--- config.mk ---
export PLATFORM = ihp-sg13g2
export DESIGN_NAME = led_sequence_ctrl
export DESIGN_NICKNAME = d
export VERILOG_FILES = /design/src/rtl/led_sequence_ctrl.sv
export SDC_FILE = /design/constraint.sdc
export NUM_CORES = 1
export LEC_CHECK = 0
export BUFFER_PORTS_ARGS = -buffer_cell sg13g2_buf_1
export CELL_PAD_IN_SITES_DETAIL_PLACEMENT = 1
export CELL_PAD_IN_SITES_GLOBAL_PLACEMENT = 1
export CORE_MARGIN = 24
export CORE_UTILIZATION = 45
export CTS_CLUSTER_SIZE = 7
export DETAILED_ROUTE_END_ITERATION = 8
export PLACE_DENSITY_LB_ADDON = 0.1
export SYNTH_ARGS = -nofsm -noshare
export SYNTH_HDL_FRONTEND = slang
export SYNTH_SLANG_ARGS = --single-unit
export TNS_END_PERCENT = 50
--- constraint.sdc ---
create_clock -name clk -period 4.05 [get_ports clk]
set_clock_uncertainty 0.1 [all_clocks]
set_input_delay 0.81 -clock clk [delete_from_list [all_inputs] [get_ports clk]]
set_output_delay 0.81 -clock clk [all_outputs]
set_load 0.01 [all_outputs]
--- src/rtl/led_sequence_ctrl.sv ---
// Button-driven 4-LED sequencer: rotate left/right, bounce and blink at four speeds, with pause.
// Define LED_CTRL_DEBOUNCE_EN to include the per-button debouncer; otherwise synchronized levels feed the edge detector.
module led_sequence_ctrl #(
    parameter logic [31:0] TICK_BASE = 32'd100000000,
    parameter logic [19:0] DEB_CYC   = 20'd1000000
) (
    input  logic       clk,
    input  logic       rst,
    input  logic       btn_mode,
    input  logic       btn_speed,
    input  logic       btn_pause,
    output logic [3:0] led,
    output logic [1:0] mode,
    output logic [1:0] speed,
    output logic       paused,
    output logic       step
);
    typedef enum logic [1:0] {
        ROT_L  = 2'd0,
        ROT_R  = 2'd1,
        BOUNCE = 2'd2,
        BLINK  = 2'd3
    } mode_e;

    function automatic logic [3:0] init_pattern(input mode_e m);
        case (m)
            ROT_L:   init_pattern = 4'b0001;
            ROT_R:   init_pattern = 4'b1000;
            BOUNCE:  init_pattern = 4'b0001;
            default: init_pattern = 4'b1111;
        endcase
    endfunction

    // Returns {dir, led}; dir 0 means the bounce is travelling towards bit 3.
    function automatic logic [4:0] advance(input mode_e m, input logic dir, input logic [3:0] l);
        case (m)
            ROT_L:   advance = {dir, l[2:0], l[3]};
            ROT_R:   advance = {dir, l[0], l[3:1]};
            BOUNCE: begin
                if (!dir)
                    advance = (l == 4'b1000) ? {1'b1, 4'b0100} : {1'b0, l[2:0], 1'b0};
                else
                    advance = (l == 4'b0001) ? {1'b0, 4'b0010} : {1'b1, 1'b0, l[3:1]};
            end
            default: advance = {dir, ~l};
        endcase
    endfunction

    // Bit order for all per-button vectors: [0] mode, [1] speed, [2] pause.
    logic [2:0] btn_raw;
    logic [2:0] sync0_q;
    logic [2:0] sync1_q;
    logic [2:0] lvl;
    logic [2:0] lvl_prev_q;
    logic [2:0] cmd_q;

    assign btn_raw = {btn_pause, btn_speed, btn_mode};

    always_ff @(posedge clk) begin
        if (rst) begin
            sync0_q    <= '0;
            sync1_q    <= '0;
            lvl_prev_q <= '0;
            cmd_q      <= '0;
        end else begin
            sync0_q    <= btn_raw;
            sync1_q    <= sync0_q;
            lvl_prev_q <= lvl;
            cmd_q      <= lvl & ~lvl_prev_q;
        end
    end

`ifdef LED_CTRL_DEBOUNCE_EN
    logic [2:0]       acc_q;
    logic [2:0]       acc_d;
    logic [2:0][19:0] deb_cnt_q;
    logic [2:0][19:0] deb_cnt_d;

    always_comb begin
        acc_d     = acc_q;
        deb_cnt_d = '0;
        for (int i = 0; i < 3; i++) begin
            if (sync1_q[i] != acc_q[i]) begin
                if (deb_cnt_q[i] + 20'd1 >= DEB_CYC)
                    acc_d[i] = sync1_q[i];
                else
                    deb_cnt_d[i] = deb_cnt_q[i] + 20'd1;
            end
        end
    end

    always_ff @(posedge clk) begin
        if (rst) begin
            acc_q     <= '0;
            deb_cnt_q <= '0;
        end else begin
            acc_q     <= acc_d;
            deb_cnt_q <= deb_cnt_d;
        end
    end

    assign lvl = acc_q;
`else
    logic unused_deb_cyc;
    assign unused_deb_cyc = ^DEB_CYC;
    assign lvl = sync1_q;
`endif

    logic [31:0] period;
    logic [31:0] cnt_q, cnt_d;
    logic [3:0]  led_q, led_d;
    mode_e       mode_q, mode_d;
    logic [1:0]  speed_q, speed_d;
    logic        paused_q, paused_d;
    logic        dir_q, dir_d;
    logic        any_cmd;
    logic        tc;

    assign period  = TICK_BASE >> speed_q;
    assign any_cmd = |cmd_q;
    assign tc      = !paused_q && (cnt_q == period - 32'd1);

    // Any command in a cycle suppresses that cycle's step, so loads and clears always win.
    always_comb begin
        mode_d   = mode_q;
        speed_d  = speed_q;
        paused_d = paused_q ^ cmd_q[2];
        cnt_d    = cnt_q;
        led_d    = led_q;
        dir_d    = dir_q;
        step     = 1'b0;
        if (cmd_q[0]) begin
            mode_d = mode_e'(mode_q + 2'd1);
            led_d  = init_pattern(mode_d);
            dir_d  = 1'b0;
            cnt_d  = '0;
        end
        if (cmd_q[1]) begin
            speed_d = speed_q + 2'd1;
            cnt_d   = '0;
        end
        if (!any_cmd && !paused_q) begin
            if (tc) begin
                cnt_d          = '0;
                step           = 1'b1;
                {dir_d, led_d} = advance(mode_q, dir_q, led_q);
            end else begin
                cnt_d = cnt_q + 32'd1;
            end
        end
    end

    always_ff @(posedge clk) begin
        if (rst) begin
            cnt_q    <= '0;
            led_q    <= 4'b0001;
            mode_q   <= ROT_L;
            speed_q  <= '0;
            paused_q <= 1'b0;
            dir_q    <= 1'b0;
        end else begin
            cnt_q    <= cnt_d;
            led_q    <= led_d;
            mode_q   <= mode_d;
            speed_q  <= speed_d;
            paused_q <= paused_d;
            dir_q    <= dir_d;
        end
    end

    assign led    = led_q;
    assign mode   = mode_q;
    assign speed  = speed_q;
    assign paused = paused_q;
endmodule
==> impl_metrics.py, run 1 <==
metrics = {
    "grt": {
        "grt_start_max_net_pins": 9,
        "grt_pass1_wl_mm": 15.6,
        "grt_pass1_vias": 2472,
        "antenna_found_initial": 0,
        "grt.total_usage": 0.0556,
        "grt_overflow_total": 0,
    },
    "min_path": {
        "hold_end": "cmd_q[0]",
        "hold_path.class": "register to register",
        "hp-start": "lvl_prev_q[0]",
        "hold_depth": 1,
    },
    "pwr": {
        "power.leakage_nw": 329,
        "peakVddDrop_uv": 2020,
        "finalPower_mw": 0.970,
        "power_density_nw_per_um2": 164,
    },
    "setup_path": {
        "crit_start": "speed[0]",
        "r2r_start": "cnt_q[5]",
        "r2r-end": "cnt_q[31]",
        "end_kind": "output port",
        "worst_ep_required_time_ns": 3.14,
        "rrSetupSlack_ns": 1.99,
        "crit_type": "register to output port",
        "path_max_fanout": 8,
        "arrival_ns": 1.43,
        "start_kind": "register",
        "r2r_cells": 8,
    },
    "die": {
        "start_util": 0.462,
        "die_area_sq_um": 24500,
        "pin_count": 15,
        "core_area_sq_um": 11500,
        "taps": 0,
        "row_count": 28,
        "die_h_microns": 157,
        "die_x_microns": 157,
    },
    "clock_network": {
        "cts_sinks": 54,
        "clkLatencyLatePin_ns": 0.23,
        "clk_pin_slew_worst_paths_ns": 0.05,
        "clk_path_buf_depth": 2,
        "cts_resized": 0,
        "ctsHoldBuffers": 0,
        "cts_buffers": 9,
        "cts_tree": "done",
        "post-cts-setup-buffers": 0,
        "root_buffer": "buf_4",
        "cts_htree_levels": 3,
    },
    "sta": {
        "finalHoldViolCount": 0,
        "drv_slew": 0,
        "setup_viol": 0,
        "rsz0062_at_grt": "no",
        "layout_min_cycle_time_ns": 2.34,
        "slew_headroom": 0.856,
        "setup_tns_ns": 0,
        "post-route-period-util": 0.578,
        "fin_ws_ns": 1.71,
        "tightest_slew_ns": 0.360,
        "drv_fanout": 0,
        "fmax_ghz": 0.427,
    },
    "cells_and_area": {
        "layout-drive-gt1-share": 0.0271,
        "antennaDiodeCount": 0,
        "nNetsFinal": 411,
        "final_cell_mix": "54 x dfrbpq_1, 54 x tiehi, 50 x nor2_1, 25 x buf_1, 23 x nand2_1",
        "fin_area_sq_um": 5910,
        "area_growth_syn_to_layout_pct": 11.5,
    },
    "placed_design": {
        "portBuffers": 14,
        "placed_area_sq_um": 5770,
        "dp_hpwl_mm": 7.12,
        "pre_cts_ws_ns": 1.96,
        "gp_congestion": 0.456,
    },
    "route": {
        "wl_metal2_mm": 5.10,
        "wl_mm": 9.21,
        "metal3WireLength_mm": 3.91,
        "vias_per_cell": 5.64,
        "drc": 0,
        "wl_metal4_microns": 196,
        "vias": 2288,
        "ant_nets": 0,
        "firstDrtPassIters": 4,
        "drt_iter0_drc": 124,
        "wl_per_cell_microns": 22.7,
    },
    "logic_synthesis": {
        "synth_cells": 328,
        "yosysWarnings": 1,
        "yosysTopAreaCell": "dfrbpq_1",
        "synthesis.area_sq_um": 5310,
        "post_synth.cell_area_avg_sq_um": 16.2,
        "ys_seq_area_frac": 0.499,
        "ys_seq_elements": 54,
        "synth.area.top_cells": "dfrbpq_1 50%, nor2_1 6.8%, xnor2_1 4.9%",
        "netlist.area_leader.share": 0.499,
        "synth.distinct_cells": 30,
    },
    "job": {
        "maxCapViolCount": 0,
    },
    "run_status": {
        "status": "finished clean",
    },
}
## registers in the layout, indices dropped and copies added, names as in the netlist, 2 cells and up
name,flops
cnt_q,32
led,4
cmd_q,3
lvl,3
lvl_prev_q,3
sync0_q,3
mode,2
speed,2
## per-stage QoR
step                hold WS (ns)  instances   util
detailed placement         0.123        395  0.503
global route               0.146        406  0.515
CTS                        0.138        406  0.515
floorplan                  0.114        381      -
global placement           0.118        395  0.503
finish                     0.135        406  0.515
## area by class of cell
class / count / area [sq um]
clock buffer: 9 / 131
clock inverter: 2 / 10.9
timing repair buffer: 25 / 181
fill: 791 / 5570
sequential: 54 / 2650
multi-input combinational: 249 / 2480
inverter: 13 / 70.8
tie: 54 / 392
## metal layers
layer,up-vias,track usage,share of wire
Metal5,-,0,0
Metal4,0,0.00150,0.021
Metal3,31,0.0839,0.43
Metal2,1010,0.144,0.55
Metal1,1247,-,-
## critical path, cell delays in order (launching register included)
cell      delay, ns
dfrbpq_1       0.23
buf_1          0.16
nor2b_1        0.11
a21oi_1        0.09
nor4_1         0.17
and3_1         0.22
and2_1         0.12
buf_1          0.10
## worst max-delay path by stage
stage,end,slack [ns]
after detailed placement,step,1.96
after CTS,step,1.70
after floorplan,step,2.24
after global routing,step,1.58
after global placement,cnt_q[31],2.03
final,step,1.71
## synth_stat cells
library cell  count
nand3b_1          5
nand2_1          23
or2_1             4
buf_2             1
nand3_1          12
a21o_1            8
tiehi             1
inv_1            13
a22oi_1           5
nor2b_1          16
and4_1            3
xor2_1           13
xnor2_1          18
a21oi_1          14
nor3_1           16
or2_2             1
mux2_1            6
and3_1            3
nand2b_1          8
nor2_1           50
dfrbpq_1         54
or4_1             1
nor4_1            6
nand4_1           5
a221oi_1          2
and2_1           14
nor4_2            1
o21ai_1          15
buf_1             9
buf_8             1
## where the power goes
part | switching [mW] | total, mW | internal, mW
Clock | 0.115 | 0.199 | 0.0836
Sequential | 0.00396 | 0.731 | 0.727
Combinational | 0.0263 | 0.0396 | 0.0132
Total | 0.146 | 0.970 | 0.824
## logic make-up after synthesis
group,Yosys count,share of synthesized area
flops,54,0.499
simple gates,168,0.278
buf+inv,24,0.0318
other cells,1,0.00137
compound gates,44,0.0844
mux,6,0.0205
xor+xnor,31,0.0848
Note: power is estimated with default switching activity, not from simulation.
==> inputs of run 2 (changes only) <==
--- a/config.mk
+++ b/config.mk
@@ -5,6 +5,7 @@
 export SDC_FILE = /design/constraint.sdc
 export NUM_CORES = 1
 export LEC_CHECK = 0
+export ABC_AREA = 1
 export BUFFER_PORTS_ARGS = -buffer_cell sg13g2_buf_1
 export CELL_PAD_IN_SITES_DETAIL_PLACEMENT = 1
 export CELL_PAD_IN_SITES_GLOBAL_PLACEMENT = 1
==> constraint.sdc (replaced) <==
create_clock -name clk -period 2.2 [get_ports clk]
set_clock_uncertainty 0.1 [all_clocks]
set_input_delay 0.44 -clock clk [delete_from_list [all_inputs] [get_ports clk]]
set_output_delay 0.44 -clock clk [all_outputs]
set_load 0.01 [all_outputs]
==> impl_metrics.py, run 2 <==
metrics = {
    "setup_path": {
        "end_kind": "output port",
        "worst_ep_required_time_ns": 1.66,
        "arrival_ns": 1.49,
        "crit_type": "register to output port",
        "path_max_fanout": 7,
        "start_kind": "register",
        "r2r_start": "cnt_q[0]",
        "r2r_cells": 9,
        "r2r-end": "cnt_q[31]",
        "rrSetupSlack_ns": 0.34,
    },
    "min_path": {
        "hold_end": "cmd_q[0]",
        "hp-start": "lvl_prev_q[0]",
        "hold_depth": 1,
        "hold_path.class": "register to register",
    },
    "pwr": {
        "swShare": 0.154,
        "power_density_nw_per_um2": 292,
        "power.internal_mw": 1.51,
        "p_seq_frac": 0.753,
        "peakVddDrop_uv": 3210,
        "power.leakage_nw": 310,
        "clkPwrFrac": 0.206,
        "p_comb_frac": 0.041,
        "switching_power_mw": 0.275,
    },
    "grt": {
        "grt.total_usage": 0.0620,
        "grt_overflow_total": 0,
        "grt_pass1_wl_mm": 17.7,
        "grt_start_max_net_pins": 9,
        "grt_pass1_vias": 2906,
        "antenna_found_initial": 0,
    },
    "cells_and_area": {
        "nNetsFinal": 488,
        "area_growth_syn_to_layout_pct": 12.3,
        "largest_reg_flops": 32,
        "final_common_cell": "nand2_1",
        "fillers": 866,
        "final_cell_mix": "66 x nand2_1, 62 x nor2_1, 60 x inv_1, 54 x dfrbpq_1, 54 x tiehi",
        "largest-register": "cnt_q",
        "multi_input_area_sq_um": 2430,
        "final_util": 0.526,
        "antennaDiodeCount": 0,
        "layout-drive-gt1-share": 0.0393,
        "seq_area_sq_um": 2650,
    },
    "clock_network": {
        "cts_sinks": 54,
        "clk_path_buf_depth": 2,
        "cts_buffers": 9,
        "ctsHoldBuffers": 0,
        "clkLatencyLatePin_ns": 0.24,
        "root_buffer": "buf_4",
        "clk_pin_slew_worst_paths_ns": 0.05,
        "cts_tree": "done",
        "cts_htree_levels": 3,
    },
    "logic_synthesis": {
        "ys_seq_area_frac": 0.486,
        "synth_compound_area_frac": 0.103,
        "ys_seq_elements": 54,
        "synth_cells": 400,
        "synth_comb_area_leader": "simple AND/OR/NAND/NOR gates",
        "synth_common_cells": "66 x nand2_1, 63 x nor2_1, 58 x inv_1",
        "synth_xor_area_frac": 0.00800,
        "netlist.area_leader.share": 0.486,
        "post_synth.cell_area_avg_sq_um": 13.6,
        "synthesis.area_sq_um": 5450,
        "synth.distinct_cells": 25,
        "synth.area.top_cells": "dfrbpq_1 49%, nand2_1 8.8%, nor2_1 8.4%",
        "synth_simple_gate_area_frac": 0.335,
        "yosys_most_used_dff": "dfrbpq_1",
        "post-synth-top-count-cell": "nand2_1",
        "yosysWarnings": 1,
        "yosysTopAreaCell": "dfrbpq_1",
        "synth.area.mux_share": 0,
    },
    "sta": {
        "tightest_slew_ns": 0.357,
        "layout_min_cycle_time_ns": 2.03,
        "rsz0062_at_grt": "no",
        "post-route-period-util": 0.925,
        "drv_fanout": 0,
        "setup_viol": 0,
        "setup_tns_ns": 0,
        "drv_slew": 0,
        "slew_headroom": 0.858,
        "fmax_ghz": 0.492,
        "finalHoldViolCount": 0,
    },
    "placed_design": {
        "portBuffers": 14,
        "dp_hpwl_mm": 8.75,
        "gp_congestion": 0.469,
    },
    "route": {
        "vias": 2687,
        "wl_mm": 10.7,
        "vias_per_cell": 5.56,
        "wl_per_cell_microns": 22.1,
        "drc": 0,
        "drt_iter0_drc": 117,
        "firstDrtPassIters": 4,
        "ant_nets": 0,
    },
    "die": {
        "taps": 0,
        "core_area_sq_um": 11600,
        "row_count": 28,
        "die_x_microns": 158,
        "pin_count": 15,
        "start_util": 0.468,
        "die_area_sq_um": 25000,
        "die_h_microns": 158,
    },
    "job": {
        "maxCapViolCount": 0,
    },
    "run_status": {
        "status": "finished clean",
    },
}
==> run 2: changes by cell type in the layout (fill, tap and decap cells not counted), moves of 6 or more <==
cell      change
nand3_1       +9
nand2b_1      -6
nor2_1       +12
and2_1       -11
nor3_1        +9
xnor2_1      -15
a21oi_1      +18
xor2_1       -13
nand2_1      +43
mux2_1        -6
inv_1        +45
==> run 2: worst max path at each step <==
stage	to	startpoint	slack, ns	depth (start not counted)
after floorplan	step	speed[0]	0.61	9
after global placement	step	speed[0]	0.34	10
after detailed placement	step	speed[0]	0.34	10
after CTS	step	speed[0]	0.06	10
after global routing	step	speed[0]	0.008	10
final	step	speed[0]	0.17	10
==> run 2: power groups by stage <==
stage / Combinational [mW] / Sequential [mW] / Clock (mW)
final: 0.0728 / 1.35 / 0.369
after global routing: 0.0847 / 1.35 / 0.418
after CTS: 0.0722 / 1.35 / 0.388
after detailed placement: 0.0720 / 1.37 / 0
after global placement: 0.0702 / 1.37 / 0
after floorplan: 0.0511 / 1.36 / 0
==> run 2: cell type report <==
type	instances	area share
Inverter	59	0.0528
Timing Repair Buffer	25	0.0300
Sequential cell	54	0.433
Tie cell	54	0.0641
Clock buffer	9	0.0214
Clock inverter	2	0.00178
Multi-Input combinational cell	280	0.397
==> run 2: cells by family (layout without fill, tap and decap cells) <==
| logic type | Yosys count | count (layout) |
|---|---|---|
| AND/OR/NAND/NOR | 218 | 218 |
| buffers and inverters | 65 | 95 |
| AO/OA/AOI/OAI | 59 | 59 |
| flip-flops | 54 | 54 |
| XOR/XNOR | 3 | 3 |
| other | 1 | 54 |
==> run 2: metrics by stage <==
step | setup WS, ns | total power, mW | hold slack, ns | area, sq um | instances
2_1_floorplan | 0.612 | 1.42 | 0.122 | 5830 | 453
3_3_place_gp | 0.336 | 1.44 | 0.128 | 5960 | 471
3_5_place_dp | 0.339 | 1.44 | 0.130 | 5960 | 471
4_1_cts | 0.0647 | 1.81 | 0.142 | 6100 | 482
5_1_grt | 0.00769 | 1.85 | 0.148 | 6110 | 483
6_report | 0.165 | 1.79 | 0.137 | 6110 | 483
==> run 2: repair_timing <==
| item | 4_1_cts | 5_1_grt |
|---|---|---|
| setup buffers | 0 | 1 |
| resized for setup | 0 | 2 |
| endpoints found under the setup margin | 0 | 1 |
==> run 2: per-layer routing <==
| layer | vias to the layer above | global-route usage | wire length (microns) |
|---|---|---|---|
| Metal2 | 1189 | 0.155 | 5780 |
| Metal4 | 2 | 0 | 175 |
| Metal3 | 40 | 0.0997 | 4730 |
| Metal1 | 1456 | - | - |
| Metal5 | - | 0 | 0 |
==> run 2: critical path: stages (launching register included) <==
cell      delay (ns)
dfrbpq_1        0.23
buf_2           0.14
nor2_1          0.10
inv_1           0.06
nor2_1          0.06
nor4_1          0.18
nand2_1         0.08
nor2_1          0.08
nand3_1         0.12
nor2_2          0.09
buf_1           0.12
==> inputs of run 3 (changes only) <==
--- a/config.mk
+++ b/config.mk
@@ -5,14 +5,15 @@
 export SDC_FILE = /design/constraint.sdc
 export NUM_CORES = 1
 export LEC_CHECK = 0
-export ABC_AREA = 1
+export ABC_AREA = 0
 export BUFFER_PORTS_ARGS = -buffer_cell sg13g2_buf_1
 export CELL_PAD_IN_SITES_DETAIL_PLACEMENT = 1
 export CELL_PAD_IN_SITES_GLOBAL_PLACEMENT = 1
 export CORE_MARGIN = 24
-export CORE_UTILIZATION = 45
+export CORE_UTILIZATION = 49
 export CTS_CLUSTER_SIZE = 7
 export DETAILED_ROUTE_END_ITERATION = 8
+export HOLD_SLACK_MARGIN = 0.08
 export PLACE_DENSITY_LB_ADDON = 0.1
 export SYNTH_ARGS = -nofsm -noshare
 export SYNTH_HDL_FRONTEND = slang
==> impl_metrics.py, run 3 (same netlist as run 1, synthesis figures left out) <==
metrics = {
    "run_status": {
        "status": "finished clean",
    },
    "grt": {
        "grt_pass1_vias": 2524,
        "grt_start_max_net_pins": 9,
        "grt_pass1_wl_mm": 15.5,
        "antenna_found_initial": 0,
        "grt.total_usage": 0.0573,
        "grt_overflow_total": 0,
    },
    "setup_path": {
        "critPathMostFrequentCell": "buf_1",
        "cp.buffers_inverters": 2,
        "path_cells": "buf_1, a22oi_1, nor4_1, and3_1, and2_1, buf_1",
        "worst-path-stages": 6,
        "crit_family": "simple AND/OR/NAND/NOR gates",
        "r2r-end": "cnt_q[31]",
        "r2r_start": "cnt_q[6]",
        "crit_start": "speed[0]",
        "endpoint": "step",
        "rrSetupSlack_ns": 0.41,
        "start_kind": "register",
        "arrival_ns": 1.45,
        "path_max_fanout": 8,
        "crit_slowest_cell": "dfrbpq_1",
        "worst_ep_required_time_ns": 1.66,
        "slowest_delay_ns": 0.26,
        "end_kind": "output port",
        "r2r_cells": 7,
        "crit_type": "register to output port",
    },
    "cells_and_area": {
        "layout-drive-gt1-share": 0.0270,
        "largest_reg_flops": 32,
        "final_cell_mix": "54 x dfrbpq_1, 54 x tiehi, 50 x nor2_1, 27 x buf_1, 23 x nand2_1",
        "largest-register": "cnt_q",
        "area_growth_syn_to_layout_pct": 11.8,
        "nNetsFinal": 413,
        "antennaDiodeCount": 0,
    },
    "route": {
        "ant_nets": 0,
        "vias_per_cell": 5.69,
        "firstDrtPassIters": 4,
        "vias": 2320,
        "drt_iter0_drc": 120,
        "wl_mm": 9.29,
        "drc": 0,
        "wl_per_cell_microns": 22.8,
    },
    "sta": {
        "setup_viol": 0,
        "fmax_ghz": 0.502,
        "slew_headroom": 0.882,
        "finalHoldViolCount": 0,
        "post-route-period-util": 0.906,
        "setup_tns_ns": 0,
        "drv_fanout": 0,
        "tightest_slew_ns": 0.295,
        "rsz0062_at_grt": "no",
        "layout_min_cycle_time_ns": 1.99,
        "drv_slew": 0,
    },
    "die": {
        "pin_count": 15,
        "start_util": 0.521,
        "die_h_microns": 152,
        "row_count": 26,
        "die_area_sq_um": 23100,
        "taps": 0,
        "die_x_microns": 152,
        "core_area_sq_um": 10200,
    },
    "pwr": {
        "power_density_nw_per_um2": 301,
        "power.leakage_nw": 246,
        "peakVddDrop_uv": 2770,
        "finalPower_mw": 1.79,
    },
    "clock_network": {
        "cts_buffers": 9,
        "root_buffer": "buf_4",
        "clk_pin_slew_worst_paths_ns": 0.05,
        "cts_sinks": 54,
        "clk_path_buf_depth": 2,
        "post-cts-setup-buffers": 0,
        "cts_htree_levels": 3,
        "ctsHoldBuffers": 0,
        "cts_tree": "done",
        "cts_resized": 0,
        "clkLatencyLatePin_ns": 0.24,
    },
    "placed_design": {
        "portBuffers": 14,
        "gp_congestion": 0.465,
        "dp_hpwl_mm": 7.24,
    },
    "min_path": {
        "hold_path.class": "register to register",
    },
    "job": {
        "maxCapViolCount": 0,
    },
}
run 3: through the flow:
stage	setup WS [ns]	std cells	util	area (sq um)	hold slack, ns
after floorplan	0.664	381	-	5690	0.114
after global placement	0.492	397	0.568	5790	0.118
after detailed placement	0.412	397	0.568	5790	0.122
after CTS	0.195	408	0.582	5930	0.136
after global routing	0.0900	408	0.582	5930	0.144
final	0.206	408	0.582	5930	0.131
run 3: how the worst min path moves through the flow:
stage                   from        to  slack, ns  cells after the start
6_report       lvl_prev_q[0]  cmd_q[0]       0.13                      1
5_1_grt        lvl_prev_q[0]  cmd_q[0]       0.14                      1
4_1_cts        lvl_prev_q[0]  cmd_q[0]       0.14                      1
3_5_place_dp   lvl_prev_q[0]  cmd_q[0]       0.12                      1
3_3_place_gp   lvl_prev_q[0]  cmd_q[0]       0.12                      1
2_1_floorplan  lvl_prev_q[0]  cmd_q[0]       0.11                      1
run 3: report_power, final:
| part | internal, mW | switching [mW] | total (mW) |
|---|---|---|---|
| Clock | 0.154 | 0.212 | 0.366 |
| Sequential | 1.34 | 0.00797 | 1.35 |
| Combinational | 0.0250 | 0.0484 | 0.0734 |
| Total | 1.52 | 0.269 | 1.79 |
run 3: worst register-to-register path, stage by stage (launching register included):
cell and delay, ns:
dfrbpq_1 0.25, and4_1 0.21, nand3_1 0.17, nor4_2 0.25, nand4_1 0.33, nor3_1 0.19
xnor2_1 0.13, nor2_1 0.04
run 3: layout make-up:
cell class | instances | area (sq um)
Clock buffer | 9 | 131
Clock inverter | 2 | 10.9
Fill cell | 689 | 4260
Inverter | 13 | 70.8
Multi-Input combinational cell | 249 | 2480
Sequential cell | 54 | 2650
Tie cell | 54 | 392
Timing Repair Buffer | 27 | 196
run 3: per-layer routing:
layer | vias up | track usage | share of wire | routed length, microns
Metal1 | 1255 | - | - | -
Metal2 | 1037 | 0.145 | 0.56 | 5160
Metal4 | 0 | 0.000580 | 0.011 | 103
Metal3 | 28 | 0.0898 | 0.43 | 4020
Metal5 | - | 0 | 0 | 0
